`src/rtl/exmem_stage_reg.sv`:
```
// EX/MEM pipeline register with data-memory access sequencer.
// Latches execute results, holds the cache request until dhit, and stalls upstream while busy.
module exmem_stage_reg #(
    parameter int unsigned WORD_W     = 32,
    parameter int unsigned REG_AW     = 5,
    parameter int unsigned WAIT_LIMIT = 255
) (
    input  logic              CLK,
    input  logic              nRST,
    input  logic              ihit,
    input  logic              flush,
    input  logic              ex_valid,
    input  logic [WORD_W-1:0] npc_ex,
    input  logic [WORD_W-1:0] rdat1_ex,
    input  logic [WORD_W-1:0] rdat2_ex,
    input  logic [WORD_W-1:0] imm_ex,
    input  logic [WORD_W-1:0] aluOut_ex,
    input  logic              rwen_ex,
    input  logic              memregSel_ex,
    input  logic [REG_AW-1:0] wSel_ex,
    input  logic              dren_ex,
    input  logic              dwen_ex,
    input  logic              halt_ex,
    input  logic              dhit,
    input  logic [WORD_W-1:0] dmemload,
    output logic              dmemREN,
    output logic              dmemWEN,
    output logic [WORD_W-1:0] dmemaddr,
    output logic [WORD_W-1:0] dmemstore,
    output logic [WORD_W-1:0] npc_exmem,
    output logic [WORD_W-1:0] rdat1_exmem,
    output logic [WORD_W-1:0] imm_exmem,
    output logic [WORD_W-1:0] portOut_exmem,
    output logic [WORD_W-1:0] dload_exmem,
    output logic              rwen_exmem,
    output logic              memregSel_exmem,
    output logic [REG_AW-1:0] wSel_exmem,
    output logic              valid_exmem,
    output logic              halt_exmem,
    output logic              mem_stall,
    output logic              mem_timeout
);

    localparam int unsigned CntW = (WAIT_LIMIT < 2) ? 1 : $clog2(WAIT_LIMIT + 1);
    localparam logic [CntW-1:0] CntMax = CntW'(WAIT_LIMIT);

    typedef enum logic [0:0] {StIdle, StAccess} state_e;

    state_e state_q, state_d;

    logic [WORD_W-1:0] npc_q, npc_d;
    logic [WORD_W-1:0] rdat1_q, rdat1_d;
    logic [WORD_W-1:0] rdat2_q, rdat2_d;
    logic [WORD_W-1:0] imm_q, imm_d;
    logic [WORD_W-1:0] port_q, port_d;
    logic [WORD_W-1:0] dload_q, dload_d;
    logic              rwen_q, rwen_d;
    logic              memreg_q, memreg_d;
    logic [REG_AW-1:0] wsel_q, wsel_d;
    logic              dren_q, dren_d;
    logic              dwen_q, dwen_d;
    logic              halt_q, halt_d;
    logic              valid_q, valid_d;
    logic [CntW-1:0]   cnt_q, cnt_d;
    logic              timeout_q, timeout_d;

    logic in_idle;
    logic in_access;
    logic capture;
    logic bubble;

    assign in_idle   = (state_q == StIdle);
    assign in_access = (state_q == StAccess);
    // Flush wins over ihit; neither has any effect while an access is in flight.
    assign capture   = in_idle && ihit && !flush;
    assign bubble    = in_idle && flush;

    // State register
    always_ff @(posedge CLK or negedge nRST) begin
        if (!nRST) begin
            state_q <= StIdle;
        end else begin
            state_q <= state_d;
        end
    end

    // Next-state logic
    always_comb begin
        state_d = state_q;
        unique case (state_q)
            StIdle: begin
                if (capture && ex_valid && (dren_ex || dwen_ex)) begin
                    state_d = StAccess;
                end
            end
            StAccess: begin
                if (dhit) begin
                    state_d = StIdle;
                end
            end
            default: state_d = StIdle;
        endcase
    end

    // Pipeline register next-state
    always_comb begin
        npc_d    = npc_q;
        rdat1_d  = rdat1_q;
        rdat2_d  = rdat2_q;
        imm_d    = imm_q;
        port_d   = port_q;
        dload_d  = dload_q;
        rwen_d   = rwen_q;
        memreg_d = memreg_q;
        wsel_d   = wsel_q;
        dren_d   = dren_q;
        dwen_d   = dwen_q;
        halt_d   = halt_q;
        valid_d  = valid_q;

        if (capture) begin
            npc_d    = npc_ex;
            rdat1_d  = rdat1_ex;
            rdat2_d  = rdat2_ex;
            imm_d    = imm_ex;
            port_d   = aluOut_ex;
            rwen_d   = rwen_ex;
            memreg_d = memregSel_ex;
            wsel_d   = wSel_ex;
            dren_d   = dren_ex;
            dwen_d   = dwen_ex;
            valid_d  = ex_valid;
            halt_d   = halt_q | halt_ex;
        end else if (bubble) begin
            // Data fields hold; only the controls that could cause side effects are killed.
            valid_d = 1'b0;
            rwen_d  = 1'b0;
            dren_d  = 1'b0;
            dwen_d  = 1'b0;
        end

        if (in_access && dhit && dren_q) begin
            dload_d = dmemload;
        end
    end

    // Wait counter and sticky timeout
    always_comb begin
        cnt_d     = cnt_q;
        timeout_d = timeout_q;
        if (in_access && !dhit) begin
            if (cnt_q != CntMax) begin
                cnt_d = cnt_q + 1'b1;
            end
            if (cnt_d == CntMax) begin
                timeout_d = 1'b1;
            end
        end else begin
            cnt_d = '0;
        end
    end

    always_ff @(posedge CLK or negedge nRST) begin
        if (!nRST) begin
            npc_q     <= '0;
            rdat1_q   <= '0;
            rdat2_q   <= '0;
            imm_q     <= '0;
            port_q    <= '0;
            dload_q   <= '0;
            rwen_q    <= 1'b0;
            memreg_q  <= 1'b0;
            wsel_q    <= '0;
            dren_q    <= 1'b0;
            dwen_q    <= 1'b0;
            halt_q    <= 1'b0;
            valid_q   <= 1'b0;
            cnt_q     <= '0;
            timeout_q <= 1'b0;
        end else begin
            npc_q     <= npc_d;
            rdat1_q   <= rdat1_d;
            rdat2_q   <= rdat2_d;
            imm_q     <= imm_d;
            port_q    <= port_d;
            dload_q   <= dload_d;
            rwen_q    <= rwen_d;
            memreg_q  <= memreg_d;
            wsel_q    <= wsel_d;
            dren_q    <= dren_d;
            dwen_q    <= dwen_d;
            halt_q    <= halt_d;
            valid_q   <= valid_d;
            cnt_q     <= cnt_d;
            timeout_q <= timeout_d;
        end
    end

    // Output logic
    always_comb begin
        dmemREN         = in_access & dren_q;
        dmemWEN         = in_access & dwen_q;
        dmemaddr        = in_access ? port_q : '0;
        dmemstore       = in_access ? rdat2_q : '0;
        mem_stall       = in_access;
        npc_exmem       = npc_q;
        rdat1_exmem     = rdat1_q;
        imm_exmem       = imm_q;
        portOut_exmem   = port_q;
        dload_exmem     = dload_q;
        rwen_exmem      = rwen_q;
        memregSel_exmem = memreg_q;
        wSel_exmem      = wsel_q;
        valid_exmem     = valid_q;
        halt_exmem      = halt_q;
        mem_timeout     = timeout_q;
    end

endmodule

```
`config.mk`:
```
export PLATFORM = asap7
export DESIGN_NAME = exmem_stage_reg
export DESIGN_NICKNAME = d
export VERILOG_FILES = /design/src/rtl/exmem_stage_reg.sv
export SDC_FILE = /design/constraint.sdc
export NUM_CORES = 1
export LEC_CHECK = 0
export ABC_AREA = 1
export BUFFER_PORTS_ARGS = -buffer_cell BUFx2_ASAP7_75t_R
export CAP_MARGIN = 10
export CELL_PAD_IN_SITES_DETAIL_PLACEMENT = 1
export CELL_PAD_IN_SITES_GLOBAL_PLACEMENT = 1
export CORE_UTILIZATION = 39
export CORNER = BC
export DETAILED_ROUTE_END_ITERATION = 12
export PLACE_DENSITY_LB_ADDON = 0.1
export SYNTH_ARGS = -nofsm -noshare
export SYNTH_HDL_FRONTEND = slang
export SYNTH_SLANG_ARGS = --single-unit
```
`constraint.sdc`:
```
# times in ps, capacitances in fF
create_clock -name CLK -period 240 [get_ports CLK]
set_clock_uncertainty 10 [all_clocks]
set_input_delay 12 -clock CLK [delete_from_list [all_inputs] [get_ports CLK]]
set_output_delay 12 -clock CLK [all_outputs]
set_load 0.5 [all_outputs]
```
Yosys cells after proc, flatten, opt, wreduce, memory -nomap -nowiden
Index checks and enable logic that the tools add are counted.
{"block": "word_totals", "ff_bits": 213, "input_bits": 208, "out_inout_bits": 237, "word_cells": 49}
{"block": "op_classes", "add_sub_neg": 1, "eq_ne": 2, "n_mux": 13, "bitwise": 4, "reduce_logical": 13}
{"cell": "$mux 32", "n": 2}
{"cell": "$mux 8", "n": 3}
{"cell": "$add 8x1->8 const B", "n": 1}
{"cell": "$eq 8x8->1 const B", "n": 1}
{"cell": "$logic_and 1x1->1", "n": 8}
{"cell": "$ne 8x8->1 const B", "n": 1}
{"cell": "$mux 1", "n": 7}
{"cell": "$and 1x1->1", "n": 2}
{"cell": "$logic_not 1->1", "n": 2}
{"cell": "$pmux 1 s2", "n": 1}
{"cell": "$reduce_and 2->1", "n": 1}
{"cell": "$reduce_bool 2->1", "n": 1}
{"cell": "$logic_or 1x1->1", "n": 1}
{"cell": "$not 1->1", "n": 1}
{"cell": "$or 1x1->1", "n": 1}

Logic depth before layout (Yosys ltp)
Gate-level depths: netlist (run 1).
{"block": "logic_depth", "word_depth": 7, "depth_mapped": 9, "ltp_nobuf": 8}

Worst setup path before layout (run 1)
OpenSTA, ideal clock, no wires.
{"block": "synth_path", "kind": "flip-flop to flip-flop", "from": "reg cnt_q[2]", "to": "reg timeout_q, in the netlist mem_timeout", "setup_ps": 15.1, "arrival_ps": 158.5, "t_required_ps": 214.9, "path_slack_ps": 56.4, "path_stages_with_launch": 8, "n_path_buf": 0, "synth_period_minus_slack_ps": 183.6, "path_cell_list": "DFFASRHQNx1 NOR2x1 NAND2x2 OAI21x1 XNOR2x2 NOR2x1 NAND2x1 OAI21x1"}
{"block": "synth_via", "elab_chain_len": 5, "word_cells_on_any_way": 6, "cone_classes": "add/sub (1); eq/ne (2); mux (2); reduce/logical (1)"}
{"element": "start: declaration", "line": "64", "rtl": "logic [CntW-1:0] cnt_q, cnt_d;"}
{"element": "start signal: assignment", "line": "194", "rtl": "cnt_q <= cnt_d;"}
{"element": "$add 8x1->8 / $ne 8x8->1 (equally long branches)", "line": "153, 152"}
{"element": "$mux 8 (*)", "line": "152", "rtl": "if (cnt_q != CntMax) begin"}
{"element": "$mux 8 (*)", "line": "151", "rtl": "if (in_access && !dhit) begin"}
{"element": "$eq 8x8->1 (*)", "line": "155", "rtl": "if (cnt_d == CntMax) begin"}
{"element": "$reduce_and 2->1 (no line) (*)"}
{"element": "end signal: assignment", "line": "195", "rtl": "timeout_q <= timeout_d;"}
{"element": "end: declaration", "line": "65", "rtl": "logic timeout_q, timeout_d;"}
Every way passes the cells marked *; elsewhere a longest branch is shown, timed or not. The select of a mux whose other input is x is not followed.
A chain may end at the register's enable or synchronous reset.

Final worst setup path (run 1)
{"block": "layout_path", "from": "reg state_q, in the netlist mem_stall", "to": "reg rdat1_q[18], in the netlist rdat1_exmem[18]"}
{"block": "layout_via", "elab_chain_len": 3}
{"element": "start: declaration", "line": "49", "rtl": "state_e state_q, state_d;"}
{"element": "start signal: assignment", "line": "81", "rtl": "state_q <= StIdle;"}
{"element": "start signal: assignment", "line": "83", "rtl": "state_q <= state_d;"}
{"element": "$not 1->1"}
{"element": "$logic_and 1x1->1 (2 in a row)", "line": "75", "rtl": "assign capture = in_idle && ihit && !flush;"}
{"element": "end signal: assignment", "line": "182", "rtl": "rdat1_q <= rdat1_d;"}
{"element": "end: declaration", "line": "52", "rtl": "logic [WORD_W-1:0] rdat1_q, rdat1_d;"}
Every way passes these cells.

==> impl_metrics.ini, run 1 <==
[outcome]
status = complete, but fails checks
violations = negative hold slack, negative setup slack

[floorplanning]
dieHeight_um = 21.06
start_util = 0.3945
die-area_um2 = 443.6
core.rowCount = 70
die_x_um = 21.06
ios = 445
core-area_um2 = 359.3

[timing]
drv_slew = 0
fin_hold_ws_ps = -36.62
slew-limit-headroom = 0.6141
worstMarginPinSlew_ps = 123.5
fmax_ghz = 4.152
finalWorstSetupSlack_ps = -0.8570
setup-violations-final = 1
post-route-period-util = 1.004
finalHoldViolCount = 133
rsz0062_at_grt = true
min_period_ps = 240.9

[power_and_ir_drop]
p_sw_frac = 0.3139
p_sw_mw = 1.372
p_leak_nw = 119.7
vdd_ir_drop_max_mv = 5.958
powerDensity_nw_per_um2 = 17520
internal_power_mw = 2.997
clkPwrFrac = 0.300
pwr-share-seq = 0.365
p_comb_frac = 0.336

[critical_path]
worst-path-max-fanout = 56
cp_data_arrival_time_ps = 291
cp-start-kind = register
cp_cell_sequence = BUFx3 -> BUFx3 -> AND3x4 -> BUFx6f -> NOR2x1 -> AO21x1 -> BUFx2
cpMostUsedCell = BUFx3
critical_path.max_stage_delay_ps = 44
cpMaxStageDelayCell = DFFASRHQNx1
path_class = register to register
crit_path_end_kind = register
path_buf_inv = 4
cp_data_required_time_ps = 290
cp_top_family = buffers and inverters

[detailed_routing]
vias = 16190
wl_m3_um = 3522
wl_per_cell_um = 2.639
first_pass_iters = 4
detailroute.wirelength.m4_um = 888
first_iter_violations = 436
drtAntennaViolNets = 0
drt-m2-wl_um = 2007
finalWirelength_um = 6778
via_per_inst = 6.304
drcViolationCount = 0

[synthesis]
syn-cell-area_um2 = 141.7
ys_ff_latch = 213
ys_top_cells_by_area = DFFASRHQNx1, NOR2x1, AO21x1, INVx1, AND3x1
yosys.area.top_type = DFFASRHQNx1
yosysWarnings = 1
seq_area_frac_synth = 0.5698
syn_area_per_cell_um2 = 0.1466
netlist.area_leader.share = 0.5698
synthCells = 967
synth_cell_types = 26

[finish]
num_antenna_cells = 0
area_growth_pct = 75.95
fin_nets = 2618
fillers = 3190
drive_gt1_frac = 0.5453
final_util = 0.6941

[min_path]
worstHoldPathType = primary input to register

[cts]
clk_latency_ps = 74
cts_tree = done
htree_num_levels = 1
clk_pin_slew_worst_paths_ps = 14
root_buffer = BUFx4
clock-sinks = 213
cts_max_path_buffers = 3
cts_buffers = 26

[grt]
grt_pass1_wl_um = 6965
first_global_vias = 12770
grt_max_degree = 61
grt_usage = 0.1240
overflow = 0

[place]
pre_cts_slack_ps = 46.94
place_congestion = 0.5810
portBuffers = 444
dp_hpwl_um = 3010

[job]
max_cap_viol_count = 0
-- layer usage --
metal,vias up,part of all wire,global-route usage
M7,-,0,0
M6,0,0,0
M5,2,0.053,0.04644
M4,323,0.13,0.05473
M3,1499,0.52,0.2511
M2,8748,0.30,0.2583
M1,5617,-,-
-- cells by family (layout without fill, tap and decap cells) --
logic type	after synthesis	after routing	share of synthesized area
other	1	213	0.0003086
AOI/OAI and AO/OA	217	217	0.1376
and+or+nand+nor	296	296	0.1853
buffers and inverters	238	1487	0.1048
xor gates and xnor gates	2	2	0.002263
DFF	213	213	0.5698
-- final cells by class --
type,count,area (um2),area share
Tap cell,140,4.082,0.01637
Sequential cell,213,80.74,0.3238
Tie cell,213,9.317,0.03736
Inverter,183,8.034,0.03222
Clock inverter,1,0.1021,0.0004093
Multi-Input combinational cell,515,46.66,0.1871
Clock buffer,45,7.275,0.02918
Timing Repair Buffer,1258,93.14,0.3735
-- final timing paths --
check | from | endpoint | slack, ps | cells past startpoint
max | mem_stall$_DFF_PN0_ | rdat1_exmem[18]$_DFFE_PN0P_ | -0.9 | 7
min | npc_ex[25] | npc_exmem[25]$_DFFE_PN0P_ | -37 | 4
max reg2reg | mem_stall$_DFF_PN0_ | rdat1_exmem[18]$_DFFE_PN0P_ | -0.9 | 7
min reg2reg | mem_timeout$_DFFE_PN0P_ | mem_timeout$_DFFE_PN0P_ | 32 | 1
max in group asynchronous | nRST | npc_exmem[1]$_DFFE_PN0P_ | 127 | 7
min in group asynchronous | nRST | dload_exmem[1]$_DFFE_PN0P_ | 7 | 6
-- power groups by stage --
| stage | logic, mW | registers [mW] | clock network [mW] |
|---|---|---|---|
| 6_report | 1.47 | 1.59 | 1.31 |
| 5_1_grt | 1.52 | 1.60 | 1.35 |
| 4_1_cts | 1.15 | 1.56 | 1.28 |
| 3_5_place_dp | 0.935 | 1.58 | 0 |
| 3_3_place_gp | 0.924 | 1.58 | 0 |
| 2_1_floorplan | 0.550 | 1.56 | 0 |
-- cell usage after synthesis --
master and n:
NOR2x1 242, DFFASRHQNx1 213, AO21x1 201, INVx1 182, AND3x1 37, BUFx2 22
BUFx3 15, BUFx12f 11, NAND2x1 8, BUFx6f 7, OAI21x1 5, AO22x1 4
AOI21x1 4, AND2x2 2, NOR3x1 2, XNOR2x2 2, AND4x2 1, AO32x1 1
INVx3 1, NAND2x2 1, NAND3x1 1, NOR2x2 1, OA211x2 1, OA21x2 1
OR2x2 1, TIEHIx1 1
-- state kept, by name, indices dropped and copies added, names as in the netlist, 5 cells and up --
register	cells
rdat2_q	32
dload_exmem	32
portOut_exmem	32
npc_exmem	32
rdat1_exmem	32
cnt_q	8
wSel_exmem	5
imm_exmem	32
-- tightest hold or removal path, cell delays in order --
cell	delay (ps)
BUFx2	10
BUFx2	13
BUFx2	12
AO21x1	14
-- through the flow --
step / setup TNS, ps / std cells / area (um2) / total power, mW / hold slack, ps
2_1_floorplan: 0 / 1179 / 151.0 / 2.107 / -14.90
3_5_place_dp: 0 / 1730 / 183.5 / 2.515 / 12.60
6_report: -0.8570 / 2568 / 249.3 / 4.369 / -36.62
4_1_cts: -0.3168 / 2136 / 217.3 / 3.991 / -60.09
5_1_grt: -35.90 / 2568 / 249.3 / 4.466 / -38.35
3_3_place_gp: 0 / 1730 / 183.5 / 2.503 / 12.40
-- what timing repair did --
| action | 4_1_cts | 5_1_grt |
|---|---|---|
| endpoints found under the hold margin | 425 | 212 |
| pin swaps | 0 | 1 |
| gates cloned | 0 | 1 |
| endpoints found under the setup margin | 44 | 49 |
| hold buffers | 358 | 430 |
| resized for setup | 4 | 13 |
| setup buffers | 2 | 1 |
-- layout by cell type (no fill, tap or decap), types with 5 or more instances in the layout --
master | Yosys | final
NOR2x1 | 242 | 234
OAI21x1 | 5 | 5
BUFx2 | 22 | 1237
BUFx12 | 0 | 5
BUFx3 | 15 | 14
INVx1 | 182 | 182
NOR2x2 | 1 | 9
AND3x1 | 37 | 36
AO21x1 | 201 | 201
NAND2x1 | 8 | 8
TIEHIx1 | 1 | 213
BUFx8 | 0 | 32
BUFx6f | 7 | 8
DFFASRHQNx1 | 213 | 213
(Power assumes the default switching activity.)
==> run 2, diff against run 1 <==
--- a/config.mk
+++ b/config.mk
@@ -13,6 +13,7 @@
 export CORE_UTILIZATION = 39
 export CORNER = BC
 export DETAILED_ROUTE_END_ITERATION = 12
+export MAX_ROUTING_LAYER = M5
 export PLACE_DENSITY_LB_ADDON = 0.1
 export SYNTH_ARGS = -nofsm -noshare
 export SYNTH_HDL_FRONTEND = slang
==> run 2 against run 1 <==
  * The run still ends with negative hold slack, negative setup slack unresolved
  * Clock-buffer cell count did not move
  * Routed wire length up 1.6%
  * Worst hold slack better by 2.9 ps
  * First-iteration DRC count shrank 17%
  * Non-clock buffer count fell by 1
  * Critical endpoint is now imm_exmem[18]$_DFFE_PN0P_
==> impl_metrics.ini, run 2 (synthesis gave the netlist of run 1 again) <==
[outcome]
status = complete, but fails checks
violations = negative hold slack, negative setup slack

[detailed_routing]
via_per_inst = 6.280
vias = 16120
first_pass_iters = 4
wl_per_cell_um = 2.683
drcViolationCount = 0
drtAntennaViolNets = 0
first_iter_violations = 362
finalWirelength_um = 6885

[grt]
grt_usage = 0.1649
grt_max_degree = 61
overflow = 0
first_global_vias = 13060
grt_pass1_wl_um = 7113

[power_and_ir_drop]
vdd_ir_drop_max_mv = 5.403
clkPwrFrac = 0.286
powerDensity_nw_per_um2 = 17130
p_sw_frac = 0.3183
pwr-share-seq = 0.375
p_leak_nw = 120.1
internal_power_mw = 2.912
p_sw_mw = 1.360
p_comb_frac = 0.339

[place]
portBuffers = 444
placed_area_um2 = 183.5
dp_hpwl_um = 2985
place_congestion = 0.6224

[cts]
cts_buffers = 26
root_buffer = BUFx4
cts_tree = done
clock-sinks = 213
htree_num_levels = 1
clk_latency_ps = 74
cts_max_path_buffers = 3
clk_pin_slew_worst_paths_ps = 13

[floorplanning]
core.rowCount = 70
start_util = 0.3945
die-area_um2 = 443.6
dieHeight_um = 21.06
ios = 445
die_x_um = 21.06
core-area_um2 = 359.3

[finish]
regArea_um2 = 80.74
num_antenna_cells = 0
final_util = 0.6943
postLayoutCellArea_um2 = 249.4
fin_nets = 2617
fillers = 3194
final_cell_mix = BUFx2, NOR2x1, DFFASRHQNx1, TIEHIx1, AO21x1
area_growth_pct = 76.01
drive_gt1_frac = 0.5474
multi_input_area_um2 = 47.01
final_common_cell = BUFx2

[critical_path]
worst-path-max-fanout = 60
crit_path_end_kind = register
cp_data_arrival_time_ps = 305
cp_data_required_time_ps = 289
cp-start-kind = register
path_class = register to register

[timing]
fin_hold_ws_ps = -33.68
slew-limit-headroom = 0.5341
finalWorstSetupSlack_ps = -16.65
setup-violations-final = 49
fmax_ghz = 3.896
finalHoldViolCount = 131
rsz0062_at_grt = true
worstMarginPinSlew_ps = 149.1
drv_slew = 0
post-route-period-util = 1.069
min_period_ps = 256.7

[job]
max_cap_viol_count = 0

[min_path]
worstHoldPathType = primary input to register
-- run 2: cell count changes in the layout (fill, tap and decap cells not counted), moves of 2 or more --
cell    change
BUFx2       -4
BUFx3       +4
NOR2x1      -6
BUFx12      -4
NOR2x2      +6
BUFx4f      -2
-- run 2: final cells by class --
type,count,share of cell area
timing repair buffer,1257,0.3747
sequential,213,0.3237
multi-input combinational,515,0.1884
tie,213,0.03735
inverter,183,0.03221
clock buffer,45,0.02724
tap,140,0.01637
-- run 2: path summary, 6_finish.rpt --
path | from | to | slack [ps] | depth (start not counted)
max reg2reg | mem_stall$_DFF_PN0_ | imm_exmem[18]$_DFFE_PN0P_ | -17 | 8
max in group asynchronous | nRST | imm_exmem[28]$_DFFE_PN0P_ | 135 | 6
min in group asynchronous | nRST | rdat1_exmem[30]$_DFFE_PN0P_ | -7 | 5
min | aluOut_ex[7] | portOut_exmem[7]$_DFFE_PN0P_ | -34 | 4
min reg2reg | mem_timeout$_DFFE_PN0P_ | mem_timeout$_DFFE_PN0P_ | 29 | 1
max | mem_stall$_DFF_PN0_ | imm_exmem[18]$_DFFE_PN0P_ | -17 | 8
-- run 2: power groups by stage --
stage / clock [mW] / sequential [mW] / combinational (mW)
floorplan: 0 / 1.56 / 0.550
global placement: 0 / 1.58 / 0.924
detailed placement: 0 / 1.58 / 0.934
CTS: 1.20 / 1.56 / 1.15
global route: 1.26 / 1.61 / 1.50
finish: 1.22 / 1.60 / 1.45
-- run 2: worst max-delay path, stage by stage, from the launching register on --
cell         delay [ps]
DFFASRHQNx1          44
BUFx3                17
BUFx3                15
BUFx3                16
AND3x4               26
BUFx24               28
NOR2x1               18
AO21x1               15
BUFx2                14
-- run 2: timing repair --
item	CTS	global route
endpoints found under the hold margin	425	215
setup endpoints to repair	44	53
setup buffers	2	2
gates cloned	0	3
hold buffers	356	428
gates resized for setup	0	31
pin swaps	0	1
-- run 2: per-stage QoR --
| stage | setup TNS, ps | setup WS, ps | hold WS (ps) | power, mW | cells |
|---|---|---|---|---|---|
| after floorplan | 0 | 56.44 | -14.90 | 2.107 | 1179 |
| after global placement | 0 | 44.98 | 15.90 | 2.504 | 1730 |
| after detailed placement | 0 | 45.10 | 16.05 | 2.515 | 1730 |
| after CTS | 0 | 1.147 | -59.95 | 3.904 | 2133 |
| after global routing | -289.6 | -16.50 | -37.55 | 4.366 | 2566 |
| final | -428.1 | -16.65 | -33.68 | 4.272 | 2566 |
-- run 2: routing by layer --
layer  wire, um  global-route usage
M7            0                   -
M6            0                   -
M5          347             0.04330
M4          892             0.05464
M3         3690              0.2647
M2         1955              0.2577
==> run 3, diff against run 2 <==
--- a/config.mk
+++ b/config.mk
@@ -13,6 +13,7 @@
 export CORE_UTILIZATION = 39
 export CORNER = BC
 export DETAILED_ROUTE_END_ITERATION = 12
+export HOLD_SLACK_MARGIN = 8.0
 export MAX_ROUTING_LAYER = M5
 export PLACE_DENSITY_LB_ADDON = 0.1
 export SYNTH_ARGS = -nofsm -noshare
==> run 3 against run 2 <==
  * The run still ends with negative hold slack, negative setup slack unresolved
  * Core utilization is 0.093 points higher
  * Sequential share of layout area hardly changed
  * Largest power group unchanged
  * Sequential power barely moved
  * First-iteration DRC count down 13%
  * Highest routed layer unchanged
  * Sequential cell count unchanged
  * Register-to-register slack worse by 3 ps
  * Routed wire length decreased by 0.35%
  * Clock power barely moved
  * Die area unchanged
  * Non-clock buffer count fell by 1
  * Combinational power barely moved
==> impl_metrics.ini, run 3 (synthesis gave the netlist of run 1 again) <==
[grt]
grt_max_degree = 61
overflow = 0
grt_usage = 0.1613
first_global_vias = 12830
grt_pass1_wl_um = 6955

[timing]
slew-limit-headroom = 0.3383
fin_hold_ws_ps = -33.81
worstMarginPinSlew_ps = 211.8
rsz0062_at_grt = true
min_period_ps = 281.9
finalHoldViolCount = 120
post-route-period-util = 1.175
finalWorstSetupSlack_ps = -41.93
tns_ps = -1313
setup-violations-final = 58
drv_slew = 0
fmax_ghz = 3.547

[finish]
fin_nets = 2616
final_cell_mix = BUFx2, NOR2x1, DFFASRHQNx1, TIEHIx1, AO21x1
final_common_cell = BUFx2
num_antenna_cells = 0
area_growth_pct = 76.24
final_util = 0.6953
postLayoutCellArea_um2 = 249.8
drive_gt1_frac = 0.5501
final_cells = 2565
fillers = 3231

[detailed_routing]
drtAntennaViolNets = 0
vias = 16120
wl_per_cell_um = 2.675
first_pass_iters = 4
via_per_inst = 6.283
first_iter_violations = 315
finalWirelength_um = 6861
drcViolationCount = 0

[power_and_ir_drop]
power_mw = 4.240
vdd_ir_drop_max_mv = 5.348
powerDensity_nw_per_um2 = 16970
p_leak_nw = 120.2

[critical_path]
worst-path-max-fanout = 48
path_class = register to output port
cp-start-kind = register
cp_data_arrival_time_ps = 260
cp_data_required_time_ps = 218
crit_path_end_kind = output port

[cts]
htree_num_levels = 1
cts_max_path_buffers = 3
clk_latency_ps = 73
clk_pin_slew_worst_paths_ps = 12
cts_tree = done
clock-sinks = 213
cts_buffers = 26
root_buffer = BUFx4

[min_path]
worstHoldPathType = primary input to register

[floorplanning]
die-area_um2 = 443.6
dieHeight_um = 21.06
core-area_um2 = 359.3
ios = 445
die_x_um = 21.06
core.rowCount = 70
start_util = 0.3945

[outcome]
violations = negative hold slack, negative setup slack
status = complete, but fails checks

[place]
placed_area_um2 = 183.5
dp_hpwl_um = 2985
place_congestion = 0.6224
dp.cells = 1730
portBuffers = 444
pre_cts_slack_ps = 45.10

[job]
max_cap_viol_count = 0
==> run 3: cell types whose count changed in the layout (fill, tap and decap cells not counted), moves of 2 or more <==
cell    before   now
NOR2x1     228   221
NOR2x2      15    22
BUFx2     1233  1230
BUFx3       18    20
==> run 3: layout make-up <==
class                           instances  area, um2  area share
Tap cell                              140      4.082     0.01634
Sequential cell                       213      80.74      0.3233
Clock buffer                           45      6.794     0.02720
Tie cell                              213      9.317     0.03730
Multi-Input combinational cell        515      47.41      0.1898
Inverter                              183      8.034     0.03216
Timing Repair Buffer                 1256      93.38      0.3739
==> run 3: timing repair <==
| action | in CTS | in global routing |
|---|---|---|
| cloned | 0 | 1 |
| hold buffers | 356 | 430 |
| pin swaps | 0 | 9 |
| setup buffers | 2 | 1 |
| hold endpoints to repair | 425 | 212 |
| resized for setup | 0 | 44 |
| setup endpoints to repair | 44 | 51 |
==> run 3: per-layer routing <==
metal	track usage	up-vias	wire, um
M7	-	-	0
M6	-	0	0
M5	0.04468	0	387
M4	0.04993	339	808
M3	0.2543	1493	3712
M2	0.2589	8672	1952
M1	-	5612	-
==> run 3: path summary, 6_finish.rpt <==
check                                                 to  slack (ps)  cells after the start                     from
max in group asynchronous  portOut_exmem[18]$_DFFE_PN0P_         122                      8                     nRST
hold reg to reg                  mem_timeout$_DFFE_PN0P_          31                      1  mem_timeout$_DFFE_PN0P_
setup reg to reg               imm_exmem[18]$_DFFE_PN0P_         -20                      8      mem_stall$_DFF_PN0_
min in group asynchronous        rdat2_q[18]$_DFFE_PN0P_          17                      7                     nRST
hold / removal               rdat1_exmem[18]$_DFFE_PN0P_         -34                      4             rdat1_ex[18]
setup / recovery                            dmemaddr[17]         -42                      3      mem_stall$_DFF_PN0_
==> run 3: power breakdown <==
group	switching, mW	internal (mW)	leakage, nW
Sequential	0.222	1.38	24.1
Combinational	0.614	0.805	90.4
Clock	0.515	0.705	5.72
Total	1.35	2.89	120
==> run 3: worst max-delay path: stages (launching register included) <==
cell and delay (ps):
DFFASRHQNx1 47, BUFx12 25, NOR2x1 28, BUFx2 21
